## config.mk

```make
export PLATFORM = asap7
export DESIGN_NAME = adder_serial4
export DESIGN_NICKNAME = d
export VERILOG_FILES = /design/src/rtl/adder_serial4.sv
export SDC_FILE = /design/constraint.sdc
export NUM_CORES = 1
export LEC_CHECK = 0
export BUFFER_PORTS_ARGS = -buffer_cell BUFx2_ASAP7_75t_R
export CELL_PAD_IN_SITES_DETAIL_PLACEMENT = 0
export CELL_PAD_IN_SITES_GLOBAL_PLACEMENT = 1
export CORE_MARGIN = 1.2
export CORE_UTILIZATION = 40
export CORNER = TC
export CTS_CLUSTER_DIAMETER = 10
export DETAILED_ROUTE_END_ITERATION = 8
export HOLD_SLACK_MARGIN = 8.0
export PLACE_DENSITY_LB_ADDON = 0.1
export SYNTH_ARGS = -nofsm -noshare
export SYNTH_HDL_FRONTEND = slang
export SYNTH_SLANG_ARGS = --single-unit
```

## constraint.sdc

```tcl
# times in ps, capacitances in fF
create_clock -name clk -period 410 [get_ports clk]
set_input_delay 61.5 -clock clk [delete_from_list [all_inputs] [get_ports clk]]
set_output_delay 61.5 -clock clk [all_outputs]
set_load 0.5 [all_outputs]
```

## src/rtl/adder_serial4.sv

```systemverilog
// adder_serial4: nibble-serial two's-complement adder/subtractor with valid/ready handshake
module adder_serial4 #(
  parameter int WIDTH = 16,
  parameter int DIGIT = 4
) (
  input  logic             clk,
  input  logic             rst_n,
  input  logic             i_in_valid,
  output logic             o_in_ready,
  input  logic [WIDTH-1:0] i_a1,
  input  logic [WIDTH-1:0] i_a2,
  input  logic             i_sign,
  output logic             o_out_valid,
  input  logic             i_out_ready,
  output logic [WIDTH-1:0] o_b,
  output logic             o_cout,
  output logic             o_ovf,
  output logic             o_busy
);
  localparam int NDIG = WIDTH / DIGIT;
  localparam int KW = NDIG > 1 ? $clog2(NDIG) : 1;
  typedef enum logic [1:0] {S_IDLE, S_CALC, S_DONE} state_t;
  state_t r_state, w_next;
  logic [WIDTH-1:0] r_a, r_bop, r_b;
  logic [WIDTH-DIGIT-1:0] r_acc;
  logic [KW-1:0] r_k;
  logic r_c, r_cout, r_ovf;
  logic [DIGIT:0] w_sum;
  logic [WIDTH-1:0] w_res;
  logic w_accept, w_last, w_cmsb;
  assign w_accept = r_state == S_IDLE && i_in_valid;
  assign w_last = r_state == S_CALC && r_k == KW'(NDIG - 1);
  assign w_sum = {1'b0, r_a[DIGIT-1:0]} + {1'b0, r_bop[DIGIT-1:0]} + {{DIGIT{1'b0}}, r_c};
  assign w_res = {w_sum[DIGIT-1:0], r_acc};
  assign w_cmsb = r_a[DIGIT-1] ^ r_bop[DIGIT-1] ^ w_sum[DIGIT-1];
  // state register
  always_ff @(posedge clk or negedge rst_n)
    if (!rst_n) r_state <= S_IDLE;
    else r_state <= w_next;
  // next-state decode
  always_comb
    w_next = r_state == S_IDLE ? (i_in_valid ? S_CALC : S_IDLE) :
             r_state == S_CALC ? (w_last ? S_DONE : S_CALC) :
             (i_out_ready ? S_IDLE : S_DONE);
  // handshake outputs straight from the state register
  always_comb begin
    o_in_ready = r_state == S_IDLE;
    o_out_valid = r_state == S_DONE;
    o_busy = r_state != S_IDLE;
  end
  // operand capture and one digit per cycle, LSB digit first
  always_ff @(posedge clk or negedge rst_n)
    if (!rst_n) begin
      r_a <= '0;
      r_bop <= '0;
      r_acc <= '0;
      r_c <= 1'b0;
      r_k <= '0;
    end else if (w_accept) begin
      r_a <= i_a1;
      r_bop <= i_sign ? ~i_a2 : i_a2;
      r_c <= i_sign;
      r_k <= '0;
    end else if (r_state == S_CALC) begin
      r_a <= r_a >> DIGIT;
      r_bop <= r_bop >> DIGIT;
      r_acc <= w_res[WIDTH-1:DIGIT];
      r_c <= w_sum[DIGIT];
      r_k <= r_k + KW'(1);
    end
  // visible results update only on the edge entering DONE
  always_ff @(posedge clk or negedge rst_n)
    if (!rst_n) begin
      r_b <= '0;
      r_cout <= 1'b0;
      r_ovf <= 1'b0;
    end else if (w_last) begin
      r_b <= w_res;
      r_cout <= w_sum[DIGIT];
      r_ovf <= w_cmsb ^ w_sum[DIGIT];
    end
  assign o_b = r_b;
  assign o_cout = r_cout;
  assign o_ovf = r_ovf;
endmodule

```

==> results of run 1 <==
-- power by group through the flow --
| stage | combinational (mW) | clock [mW] | sequential (mW) |
|---|---|---|---|
| final | 0.485 | 0.149 | 0.394 |
| after global routing | 0.514 | 0.156 | 0.402 |
| after CTS | 0.491 | 0.150 | 0.396 |
| after detailed placement | 0.490 | 0 | 0.402 |
| after global placement | 0.487 | 0 | 0.401 |
| after floorplan | 0.445 | 0 | 0.384 |
-- final cells by class --
cell class / count / area (um2) / share of cell area [%]
clock buffers: 16 / 1.90 / 3.24
inverters: 39 / 1.75 / 2.99
flip-flops and latches: 67 / 25.4 / 43.4
well taps: 80 / 2.33 / 3.98
repair buffers: 62 / 4.69 / 8.02
multi-input cells: 168 / 19.6 / 33.4
tie cells: 67 / 2.93 / 5.00
-- cell usage after synthesis --
| library cell | n | area (um2) |
|---|---|---|
| INVx3_ASAP7_75t_R | 1 | 0.0729 |
| BUFx6f_ASAP7_75t_R | 5 | 0.729 |
| OAI22x1_ASAP7_75t_R | 2 | 0.292 |
| NAND2x1_ASAP7_75t_R | 16 | 1.40 |
| BUFx3_ASAP7_75t_R | 7 | 0.612 |
| FAx1_ASAP7_75t_R | 3 | 0.612 |
| OR3x1_ASAP7_75t_R | 5 | 0.437 |
| OA21x2_ASAP7_75t_R | 16 | 1.63 |
| DFFASRHQNx1_ASAP7_75t_R | 67 | 25.4 |
| AOI21x1_ASAP7_75t_R | 11 | 1.28 |
| OR2x2_ASAP7_75t_R | 1 | 0.0875 |
| AO21x2_ASAP7_75t_R | 15 | 1.53 |
| XNOR2x2_ASAP7_75t_R | 18 | 2.89 |
| NOR3x2_ASAP7_75t_R | 1 | 0.292 |
| AND3x4_ASAP7_75t_R | 1 | 0.204 |
| AND3x1_ASAP7_75t_R | 15 | 1.31 |
| TIEHIx1_ASAP7_75t_R | 1 | 0.0437 |
| BUFx4f_ASAP7_75t_R | 1 | 0.117 |
| AO21x1_ASAP7_75t_R | 8 | 0.700 |
| OA22x2_ASAP7_75t_R | 10 | 1.46 |
| INVx1_ASAP7_75t_R | 37 | 1.62 |
| MAJx2_ASAP7_75t_R | 2 | 0.262 |
| NAND2x2_ASAP7_75t_R | 2 | 0.292 |
| AND2x4_ASAP7_75t_R | 2 | 0.292 |
| INVx2_ASAP7_75t_R | 1 | 0.0583 |
| OAI21x1_ASAP7_75t_R | 17 | 1.98 |
| AND2x2_ASAP7_75t_R | 5 | 0.437 |
| AO32x1_ASAP7_75t_R | 10 | 1.17 |
| AO221x1_ASAP7_75t_R | 2 | 0.292 |
| BUFx2_ASAP7_75t_R | 8 | 0.583 |
| NOR2x1_ASAP7_75t_R | 4 | 0.350 |
| XNOR2x1_ASAP7_75t_R | 1 | 0.175 |
| AO222x2_ASAP7_75t_R | 1 | 0.175 |
-- through the flow --
| step | power, mW | instance area (um2) |
|---|---|---|
| after floorplan | 0.829 | 51.7 |
| final | 1.03 | 58.6 |
| after global routing | 1.07 | 58.6 |
| after CTS | 1.04 | 58.6 |
| after global placement | 0.888 | 56.6 |
| after detailed placement | 0.892 | 56.6 |
-- routing by layer --
layer	GRT usage, %	part of all wire [%]	vias to the layer above	routed length [um]
M1	-	-	1146	-
M4	2.00	7.2	37	63
M3	11.6	48	138	421
M5	2.92	4.6	0	40
M2	13.9	40	1681	350
M7	0	0	-	0
M6	0	0	0	0
-- registers in the layout, summed over array words and instances (netlist names) --
name     cells
r_a         16
o_b         16
r_k          2
o_ovf        1
r_state      2
r_bop       16
r_c          1
r_acc       12
o_cout       1
-- worst max-delay path, stage by stage (launching register included) --
cell and delay [ps]:
DFFASRHQNx1_ASAP7_75t_R 57, INVx1_ASAP7_75t_R 22, FAx1_ASAP7_75t_R 24, INVx1_ASAP7_75t_R 17, FAx1_ASAP7_75t_R 30, FAx1_ASAP7_75t_R 48, XNOR2x1_ASAP7_75t_R 36, XNOR2x2_ASAP7_75t_R 39
AND2x2_ASAP7_75t_R 20, AO21x1_ASAP7_75t_R 22
-- worst paths after layout --
kind | startpoint | end
hold reg to reg | r_bop[8] | r_bop[8]
hold / removal | i_a1[15] | r_a[15]
max in group asynchronous | rst_n | r_a[11]
setup reg to reg | r_bop[0] | o_b[15]
setup / recovery | r_bop[0] | o_b[15]
min in group asynchronous | rst_n | o_b[15]
-- logic make-up (layout without fill, tap and decap cells) --
kind of cell	after synthesis	count (layout)	share of synthesized area [%]
compound gates	92	92	21.5
xor+xnor	19	19	6.28
fa+ha+maj	5	5	1.79
buf+inv	60	117	7.77
flops	67	67	52.1
other cells	1	67	0.0897
simple gates	52	52	10.5
-- placed cells by master (no fill, tap or decap), types with 8 or more instances in the layout --
| cell type | netlist | routed |
|---|---|---|
| TIEHIx1_ASAP7_75t_R | 1 | 67 |
| AOI21x1_ASAP7_75t_R | 11 | 11 |
| BUFx2_ASAP7_75t_R | 8 | 61 |
| OAI21x1_ASAP7_75t_R | 17 | 17 |
| AO21x1_ASAP7_75t_R | 8 | 8 |
| AO32x1_ASAP7_75t_R | 10 | 10 |
| DFFASRHQNx1_ASAP7_75t_R | 67 | 67 |
| OA22x2_ASAP7_75t_R | 10 | 10 |
| XNOR2x2_ASAP7_75t_R | 18 | 18 |
| OA21x2_ASAP7_75t_R | 16 | 16 |
| INVx1_ASAP7_75t_R | 37 | 37 |
| AND3x1_ASAP7_75t_R | 15 | 15 |
| AO21x2_ASAP7_75t_R | 15 | 15 |
| NAND2x1_ASAP7_75t_R | 16 | 16 |
| BUFx4_ASAP7_75t_R | 0 | 9 |
-- timing repair --
item,4_1_cts,5_1_grt
setup buffers,0,0
endpoints found under the hold margin,1,0
gates resized for setup,0,0
hold buffers,1,0
==> results, run 1 <==
- Compared with the post-synthesis result, the final layout area differs by 20.0%.
- The routed design has slightly below 900 um of wire.
- 0 antenna diodes ended up in the layout.
- The initial core utilization is about two fifths.
- The maximum achievable frequency is 3.11 GHz.
- The final cell count without fillers is 499.
- The fraction of the core area covered by cells at the end of the flow is between 40% and 50%.
- The fraction of layout instances using a drive strength above 1 is a little under two fifths.
- The share of the yosys chip area belonging to registers is a little over half.
- The maximum number of buffers from clock root to sink is 2.
- Summed over all nets, the switching power comes to between 300 and 400 uW.
- Synthesis inferred 67 register bits.
- The max-slew violation count was 0.
- The total die area is between 150 and 200 um2.
- The routed via count is 3002.
- The count of buffers from port buffering is 57.
- The post-layout net count is roughly 450.
- The proportion of total power due to net switching is between 30% and 40%.
- The worst slew margin relative to its limit is 50.6%.
- For the pin with the worst max-slew slack, the measured transition is between 150 and 200 ps.
- The die height is approximately 13 um.
- Counting the buffers created by CTS gives 9.
- The worst setup path is captured at a flop.
- The tree is rooted in a BUFx4_ASAP7_75t_R.
- Along the worst hold path, the cell count comes to 2.
- The first global-routing pass estimated between 1000 and 1500 um of wire.
- Once detailed placement completed, the half-perimeter wirelength came to between 600 and 700 um.
- Setup slack on the worst reg-to-reg path comes out at between 80 and 90 ps.
- Measured in cells, the most critical reg-to-reg path has a length of 9.
- In the routed design, unresolved DRC markers number 0.
- At the end of routability-driven placement, the weighted congestion stood at 0.514.
- Global routing consumed, over all layers together, roughly 6.1% of the routing resources.
- The number of global-route vias before repair is approximately 2.9k.
- Setup repair after global routing left no endpoint under its margin.
- The number of placed instances, taps included, is a little under 500.
- Counting the fill cells in the layout gives roughly 670.
- Entering global routing, the biggest net connects 68 pins.
- The number of nets with antenna violations after routing is 0.
- The top-level I/O count is 58.
- The kind of critical path is flop to flop.
- Global routing finished with a remaining overflow of 0.
- The number of setup violations in the final report is 0.
- The arrival time at the worst endpoint is about 380 ps.
- In this run the worst path has a maximum fanout of 2.
- OpenSTA, run right after detailed placement, puts the worst setup slack at between 90 and 100 ps.
- The max-capacitance violation count is 0.
- The width of the chip is between 10 and 15 um.
- The relative contribution of sequential cells to total power is a little under two fifths.
- The cell area that synthesis handed to floorplanning was slightly below 50 um2.
- The required time of the critical path is 466 ps.
- The number of levels in the clock H-tree is 3.
- TritonCTS built the clock tree.
- Across all hold checks on the routed design, the worst slack comes to 17.7 ps.
- The netlist uses 33 different library cells.
- In the final timing run, aggregate negative setup slack is 0 ps.
- The combinational share of power is 47.2%.
- For this design the ratio of total power to cell area is between 15000 and 20000 nW/um2.
- The routed wire length per instance is 1.75 um.
- Summed over all cells, the static leakage comes to 36.4 nW.
- The core region is between 100 and 150 um2.
- The worst clock skew is 3.55 ps.
- The clock period could shrink to 322 ps.
- The path class of the lowest-slack min-delay path is input port to flop.
- Cell internal power was estimated by the tool at around 650 uW.
- The clock-pin slew on the worst setup and hold paths is between 20 and 25 ps.
- The floorplan has 40 rows.
- The part of the cycle the worst path needs is between 70% and 80%.
- The first TritonRoute pass finished after 4 iterations.
- The least setup slack across all paths after layout is slightly below 90 ps.
- The warning count from the yosys run is 1.
- The tree built by TritonCTS fans out to 67 sinks.
- Of the total power, the clock network draws approximately 14%.
- The post-synthesis cell count is between 200 and 300.
- After synthesis, the mean cell area works out to between 0.15 and 0.2 um2.
- The flow ran to the end, and the final reports show no timing, DRC or antenna violations.
- Across the VDD grid, the largest voltage drop is between 5 and 6 mV.
- The number of hold violations in the final report was 0.
- The later pin in the worst-skew pair is clocked with a latency of about 61 ps.
- The startpoint type of the worst setup path is a flop.
- The via count normalized by instance count is between 6 and 7.
- The DRC violation total after the first TritonRoute iteration is about 110.
No activity file was read; power rests on OpenSTA's default activity.
==> run 2, diff against run 1 <==
Settings changed: ABC_AREA set to 1.
Clock period 410 ps to 286 ps, I/O delays scaled along.
==> run 2 against run 1 <==
- combinational power increased by 32%
- fmax increased by 14%
- largest cell class unchanged
- design area increased by 5.5%
==> results, run 2 <==
- The run finished with clean final reports.
- The worst-case reg-to-reg path depth is 8 (-1).
- The fraction of registers with async set/reset is 100% (unchanged).
- The count of buffers from port buffering is 57 (unchanged).
- The worst supply voltage drop on vdd is 9.50 mV (+68%).
- The largest net degree at the start of global routing is 68 (unchanged).
- The routed length on M3 is 433 um (+2.9%).
- The tightest min-delay check is of the input port to flop type.
- The largest fanout on the critical path is 2 (unchanged).
- The required time of the critical path is 329 ps (-137 ps).
- The area growth from synthesis to layout is 27.3%.
- The number of different library cells in the post-synthesis netlist is 25 (-24%).
- The core outline area is 118 um2 (unchanged).
- The total grt overflow is 0 (unchanged).
- The initial core utilization was 41.0% (-0.22 points).
- The half-perimeter wire length of the detailed placement result is 613 um (+1.2%).
- The largest total area in the synthesized netlist belongs to DFFASRHQNx1_ASAP7_75t_R.
- The area used by sequential logic in the layout is 25.4 um2 (unchanged).
- The max-slew violation count was 0 (unchanged).
- The global-route usage over all layers is 6.24% (+0.096 points).
- Setup repair after global routing could not meet its margin everywhere.
- The multi-input logic area is 18.7 um2 (-4.5%).
- The number of filler instances in the final layout is 658 (-1.9%).
- TritonCTS built the clock tree.
- The number of levels in the clock H-tree came to 3 (unchanged).
- The top-level I/O count is 58 (unchanged).
- The number of synthesized register bits is 67 (unchanged).
- The leakage power of the design is 38.5 nW (+5.8%).
- The setup TNS after final layout was 0 ps (unchanged).
- The clock period minus worst slack was 283 ps (-38.7 ps).
- The total clock buffers created by CTS is 9 (unchanged).
- STA classifies the critical path endpoint as a flop.
- The M4 wire length came to 72 um (+14%).
- The clock-pin slew on the worst setup and hold paths came to 21 ps (about the same).
- The arrival time at the worst endpoint was 326 ps (-52 ps).
- The post-layout net count is 512 (+13%).
- The number of setup violations in the final report is 0 (unchanged).
- The post-place instance area is 57.6 um2 (+1.8%).
- The routed length on M2 was 348 um (-0.57%).
- The routed via count is 3244 (+8.1%).
- In the post-synthesis netlist, the biggest area contributors are DFFASRHQNx1_ASAP7_75t_R (52%), AO221x1_ASAP7_75t_R (7.2%), INVx1_ASAP7_75t_R (5.3%).
- The worst slew margin relative to its limit is 37.8% (-13 points).
- By count the netlist is led by DFFASRHQNx1_ASAP7_75t_R (67), INVx1_ASAP7_75t_R (59), AND3x1_ASAP7_75t_R (28).
- The total die area came to 180 um2 (-0.45%).
- The sink count of the clock tree came to 67 (unchanged).
- The library cell used most frequently in the layout, excluding fill and tap cells, is BUFx2_ASAP7_75t_R.
- The weighted congestion at the end of routability-driven global placement is 0.526 (+2.3%).
- STA classifies the critical path startpoint as a flop.
- The share of the yosys chip area belonging to registers is 52.3% (+0.28 points).
- The portion of synthesized cell area occupied by the leading cell type was 52.3% (+0.28 points).
- The setup slack on the worst flop-to-flop path is 3 ps (-85 ps).
- The max-capacitance violation count came to 0 (unchanged).
- The post-synthesis cell count is 317 (+7.1%).
- The number of global-route vias before repair is 3133 (+9.1%).
- The maximum number of buffers from clock root to sink is 2 (unchanged).
- The overall power is 1.36 mW (+32%).
- The width of the chip is 13.4 um (-0.22%).
- The number of hold violations in the final report is 0 (unchanged).
- The kind of critical path is flop to flop.
- The remaining routing DRC violations is 0 (unchanged).
- The cell area after layout is 61.7 um2 (+5.5%).
- The number of nets with antenna violations after routing was 0 (unchanged).
- The global-route wire length before repair came to 1450 um (+2.3%).
- The worst clock skew was 3.79 ps (+0.237 ps).
- The mean area per synthesized cell was 0.153 um2 (-7.1%).
- The part of the cycle the worst path needs is 98.9% (+20 points).
- The total standard cell area after synthesis was 48.5 um2 (-0.54%).
- The maximum achievable frequency is 3.53 GHz (+14%).
- The worst-margin pin slew was 199 ps (+41.0 ps).
- The fraction of layout instances using a drive strength above 1 is 31.9% (-4.8 points).
- The cell chosen for the clock root is BUFx4_ASAP7_75t_R.
- The top cell types in the final layout, fill and taps aside, are BUFx2_ASAP7_75t_R (81), DFFASRHQNx1_ASAP7_75t_R (67), TIEHIx1_ASAP7_75t_R (67), INVx1_ASAP7_75t_R (56), AND3x1_ASAP7_75t_R (28).
- The die height came to 13.4 um (-0.22%).
- The warning count from the yosys run is 1 (unchanged).
- The number of rows created at floorplan was 40 (unchanged).
- The areal power density over the cells is 22000 nW/um2 (+25%).
- The clock latency at the later pin of the worst-skew pair is 61 ps (about the same).
- For this run, the leading register cell type out of synthesis is DFFASRHQNx1_ASAP7_75t_R.
- The cell with the most instances after synthesis is DFFASRHQNx1_ASAP7_75t_R.
- The total inserted antenna cells is 0 (unchanged).
- The via count normalized by instance count is 5.83 (-3.0%).
- The number of iterations in the first detailed-routing pass came to 4 (unchanged).
- The routed wire length per instance came to 1.60 um (-8.8%).
- The DRC violation total after the first TritonRoute iteration is 110 (-0.90%).
- The final wirelength is 889 um (+1.6%).
- The hold path depth is 2 (unchanged).
[run 2: cell types whose count changed in the layout (fill, tap and decap cells not counted), sizes merged, moves of 16 or more]
cell,change
XNOR2,-18
NOR2,+22
INV,+23
BUF,+35
AO221,+22
OA21,-16
[run 2: cell type report]
cell class	instances	area share, %
Clock buffer	15	3.12
Timing Repair Buffer	98	12.5
Inverter	62	4.53
Tap cell	80	3.78
Multi-Input combinational cell	167	30.2
Sequential cell	67	41.1
Tie cell	67	4.75
[run 2: worst max-delay path, stage by stage (launching register included)]
cell	delay, ps
DFFASRHQNx1_ASAP7_75t_R	60
INVx2_ASAP7_75t_R	13
FAx1_ASAP7_75t_R	23
INVx1_ASAP7_75t_R	17
FAx1_ASAP7_75t_R	28
BUFx3_ASAP7_75t_R	27
FAx1_ASAP7_75t_R	50
AND3x1_ASAP7_75t_R	30
AO21x1_ASAP7_75t_R	16
[run 2: metal layers]
metal,track usage (%),share of wire (%)
M2,13.9,39
M3,11.9,49
M4,2.16,8.1
M5,2.82,4.0
M6,0,0
M7,0,0
[run 2: cell families after synthesis]
family	after synthesis	synth area share, %
AO/OA/AOI/OAI	81	19.7
flip-flops	67	52.3
buffers and inverters	82	9.22
AND/OR/NAND/NOR	70	13.1
adder cells (fa/ha/maj)	3	1.26
XOR/XNOR	13	4.30
other	1	0.0901
[run 2: what timing repair did]
item / in CTS / in global routing
setup buffers: 1 / 3
endpoints found under the setup margin: 12 / 7
pin swaps: 2 / 1
hold buffers: 22 / 1
gates resized for setup: 8 / 2
endpoints found under the hold margin: 24 / 1
[run 2: through the flow]
stage	std cells	hold WS, ps	setup slack, ps	util (%)
after floorplan	383	21.7	-10.5	-
after global placement	514	59.8	-2.45	48.6
after detailed placement	514	59.2	-7.07	48.6
after CTS	552	8.11	-0.902	51.8
after global routing	556	8.02	-12.4	52.2
final	556	12.0	3.05	52.2
[run 2: power by group]
group | total (mW) | internal [mW] | leakage, nW | switching (mW)
Clock | 0.217 | 0.124 | 2.47 | 0.0937
Combinational | 0.640 | 0.303 | 25.1 | 0.337
Sequential | 0.501 | 0.430 | 11.0 | 0.0712
Total | 1.36 | 0.857 | 38.5 | 0.502
[run 2: worst paths after layout]
| check | from | end |
|---|---|---|
| min reg2reg | o_cout | o_cout |
| max | r_bop[0] | o_b[14] |
| min | i_in_valid | r_a[12] |
| max in group asynchronous | rst_n | r_bop[15] |
| max reg2reg | r_bop[0] | o_b[14] |
| min in group asynchronous | rst_n | o_b[1] |
==> run 3, diff against run 2 <==
Settings changed: SETUP_SLACK_MARGIN set to 10.0.
==> run 3 against run 2 <==
- the run now ends with setup timing unresolved
- register-to-register slack worse by 3 ps
- critical path depth unchanged
- highest routed layer unchanged
- combinational power up 5.0%
- design area up 1.2%
- cell count up 2.0%
- fmax down 1.1%
- sequential share of layout area down 0.47 points
- largest cell class unchanged
- global-route usage up 0.20 points
- setup slack worse by 3.1 ps
==> results, run 3 (synthesized netlist as in run 2, its figures left out) <==
- The switching component of the power is 510 uW (+1.4%).
- The worst supply voltage drop on vdd is 8.66 mV (-8.8%).
- The final cell count without fillers was 567 (+2.0%).
- The number of setup violations in the final report is 1 (+1).
- The max-slew violation count is 0 (unchanged).
- The largest net degree at the start of global routing is 36 (-47%).
- The final wirelength is 916 um (+3.0%).
- The required time of the critical path is 329 ps (about the same).
- The total inserted antenna cells was 0 (unchanged).
- The total clock buffers created by CTS came to 9 (unchanged).
- The part of the cycle the worst path needs came to 100% (+1.1 points).
- The largest incremental delay on the critical path is 61 ps (about the same).
- The proportion of total power due to net switching is 37.4% (+0.41 points).
- The total die area is 180 um2 (unchanged).
- The leakage power of the design is 39.7 nW (+3.1%).
- The global-route wire length before repair is 1500 um (+3.7%).
- The die height was 13.4 um (unchanged).
- The commonest non-fill, non-tap cell in the layout is BUFx2_ASAP7_75t_R.
- The number of nets with antenna violations after routing is 0 (unchanged).
- The number of instances in the placed design is 517 (+0.58%).
- The number of rows created at floorplan is 40 (unchanged).
- The number of buffer and inverter instances along the worst setup path came to 3 (unchanged).
- The post-layout net count came to 523 (+2.1%).
- The initial core utilization was 41.0% (unchanged).
- The weighted congestion at the end of routability-driven global placement is 0.546 (+3.9%).
- Walking the worst path, the cells encountered are INVx2 > FAx1 > INVx1 > FAx1 > BUFx3 > FAx1 > AND3x1 > AO21x1.
- The areal power density over the cells is 21800 nW/um2 (-0.83%).
- The number of iterations in the first detailed-routing pass is 4 (unchanged).
- The remaining routing DRC violations is 0 (unchanged).
- The worst clock skew is 3.99 ps (+0.203 ps).
- The worst slew margin relative to its limit is 59.4% (+22 points).
- The half-perimeter wire length of the detailed placement result was 634 um (+3.4%).
- The top-level I/O count is 58 (unchanged).
- The width of the chip is 13.4 um (unchanged).
- The largest fanout on the critical path is 2 (unchanged).
- The overall power came to 1.36 mW (+0.31%).
- The fraction of layout instances using a drive strength above 1 is 33.3% (+1.3 points).
- The worst-margin pin slew came to 130 ps (-69.2 ps).
- The area growth from synthesis to layout is 28.7%.
- The largest individual stage delay along the critical path comes from the cell DFFASRHQNx1_ASAP7_75t_R.
- The clock period minus worst slack was 286 ps (+3.09 ps).
- The global-route usage over all layers is 6.45% (+0.20 points).
- The clock latency at the later pin of the worst-skew pair came to 62 ps (about the same).
- The worst setup path is of the flop to flop kind.
- Setup repair after global routing could not meet its margin everywhere.
- The maximum number of buffers from clock root to sink is 2 (unchanged).
- The cell-internal power is 854 uW (-0.34%).
- The path class of the lowest-slack min-delay path is input port to async pin.
- The number of hold violations in the final report is 0 (unchanged).
- The routed wire length per instance is 1.62 um (+1.0%).
- The CTS tree is built.
- The via count normalized by instance count came to 5.81 (-0.43%).
- The checks that failed: setup timing.
- The total grt overflow is 0 (unchanged).
- The nature of the critical path endpoint is a flop.
- The max-capacitance violation count is 0 (unchanged).
- The number of global-route vias before repair is 3217 (+2.7%).
- The startpoint type of the worst setup path is a flop.
- The core outline area came to 118 um2 (unchanged).
- The cell sitting at the root of the clock tree is a BUFx4_ASAP7_75t_R.
- The number of levels in the clock H-tree is 3 (unchanged).
- The DRC violation total after the first TritonRoute iteration is 88 (-20%).
- The relative contribution of the clock network to total power was 14.1% (-1.9 points).
- The routed via count was 3294 (+1.5%).
- The combinational share of power is 49.3% (+2.2 points).
- The flow ran to the end, but the final reports show violations.
- The maximum achievable frequency is 3.50 GHz (-1.1%).
- The least setup slack across all paths after layout is -0.0427 ps (-3.09 ps).
- The library cells used most frequently in the layout, excluding fill and tap cells, are BUFx2_ASAP7_75t_R (84), DFFASRHQNx1_ASAP7_75t_R (67), TIEHIx1_ASAP7_75t_R (67), INVx1_ASAP7_75t_R (57), AND3x1_ASAP7_75t_R (28).
- The arrival time at the worst endpoint is 329 ps (+3 ps).
- The family with the most delay on the worst path is adder cells.
- The most numerous cell type found on the critical path is FAx1_ASAP7_75t_R.
- The clock-pin slew on the worst setup and hold paths is 22 ps (about the same).
- The relative contribution of sequential cells to total power is 36.6% (-0.3 points).
- The setup TNS after final layout is -0.0427 ps (-0.0427 ps).
- The sink count of the clock tree is 67 (unchanged).
- The count of buffers from port buffering came to 57 (unchanged).
[run 3: path summary, 6_finish.rpt]
path	depth (start not counted)	slack (ps)	endpoint	start
max reg2reg	8	-0.04	o_b[14]	r_bop[0]
min reg2reg	1	59	o_cout	o_cout
min	2	13	o_b[1]	rst_n
max	8	-0.04	o_b[14]	r_bop[0]
min in group clk	3	18	r_a[15]	i_a1[15]
max in group asynchronous	3	182	r_a[3]	rst_n
[run 3: layer usage]
metal / wire length, um / share of wire [%] / vias up / global-route usage, %
M7: 0 / 0 / - / 0
M4: 65 / 7.1 / 34 / 2.58
M6: 0 / 0 / 0 / 0
M3: 448 / 49 / 130 / 12.6
M2: 364 / 40 / 1826 / 13.9
M5: 37 / 4.0 / 0 / 2.55
M1: - / - / 1304 / -
[run 3: repair_timing]
item,4_1_cts,5_1_grt
setup endpoints to repair,6,8
pin swaps,1,1
setup buffers,5,4
hold buffers,22,2
gates cloned,1,1
endpoints found under the hold margin,45,5
resized for setup,3,3
[run 3: power groups by stage]
stage	Combinational (mW)	Clock (mW)	Sequential, mW
after global routing	0.714	0.203	0.507
final	0.672	0.192	0.500
after CTS	0.659	0.195	0.501
after global placement	0.622	0	0.510
after floorplan	0.507	0	0.502
after detailed placement	0.627	0	0.512
[run 3: area by class of cell]
class                      count  area [um2]
multi-input combinational    167        18.6
tap                           80        2.33
inverter                      62        2.78
tie                           67        2.93
timing repair buffer         109        8.79
clock inverter                 1      0.0729
fill                         653        55.9
clock buffer                  14        1.55
sequential                    67        25.4
[run 3: worst reg2reg max path, delay by kind of cell, from the launching register on]
kind                       cells  stage delay [ps]
adders and majority gates      3              102
DFF                            1               61
buffers and inverters          3               59
and+or+nand+nor                1               30
AOI/OAI and AO/OA              1               16
[run 3: metrics by stage]
| step | setup WS (ps) | area [um2] | hold slack (ps) | util [%] |
|---|---|---|---|---|
| after floorplan | -9.02 | 51.4 | 21.7 | - |
| final | -0.0427 | 62.5 | 13.2 | 52.8 |
| after global routing | -13.3 | 62.5 | 14.1 | 52.8 |
| after detailed placement | -6.09 | 57.9 | 57.4 | 48.9 |
| after CTS | 1.21 | 61.8 | 8.36 | 52.2 |
| after global placement | -1.23 | 57.9 | 58.3 | 48.9 |
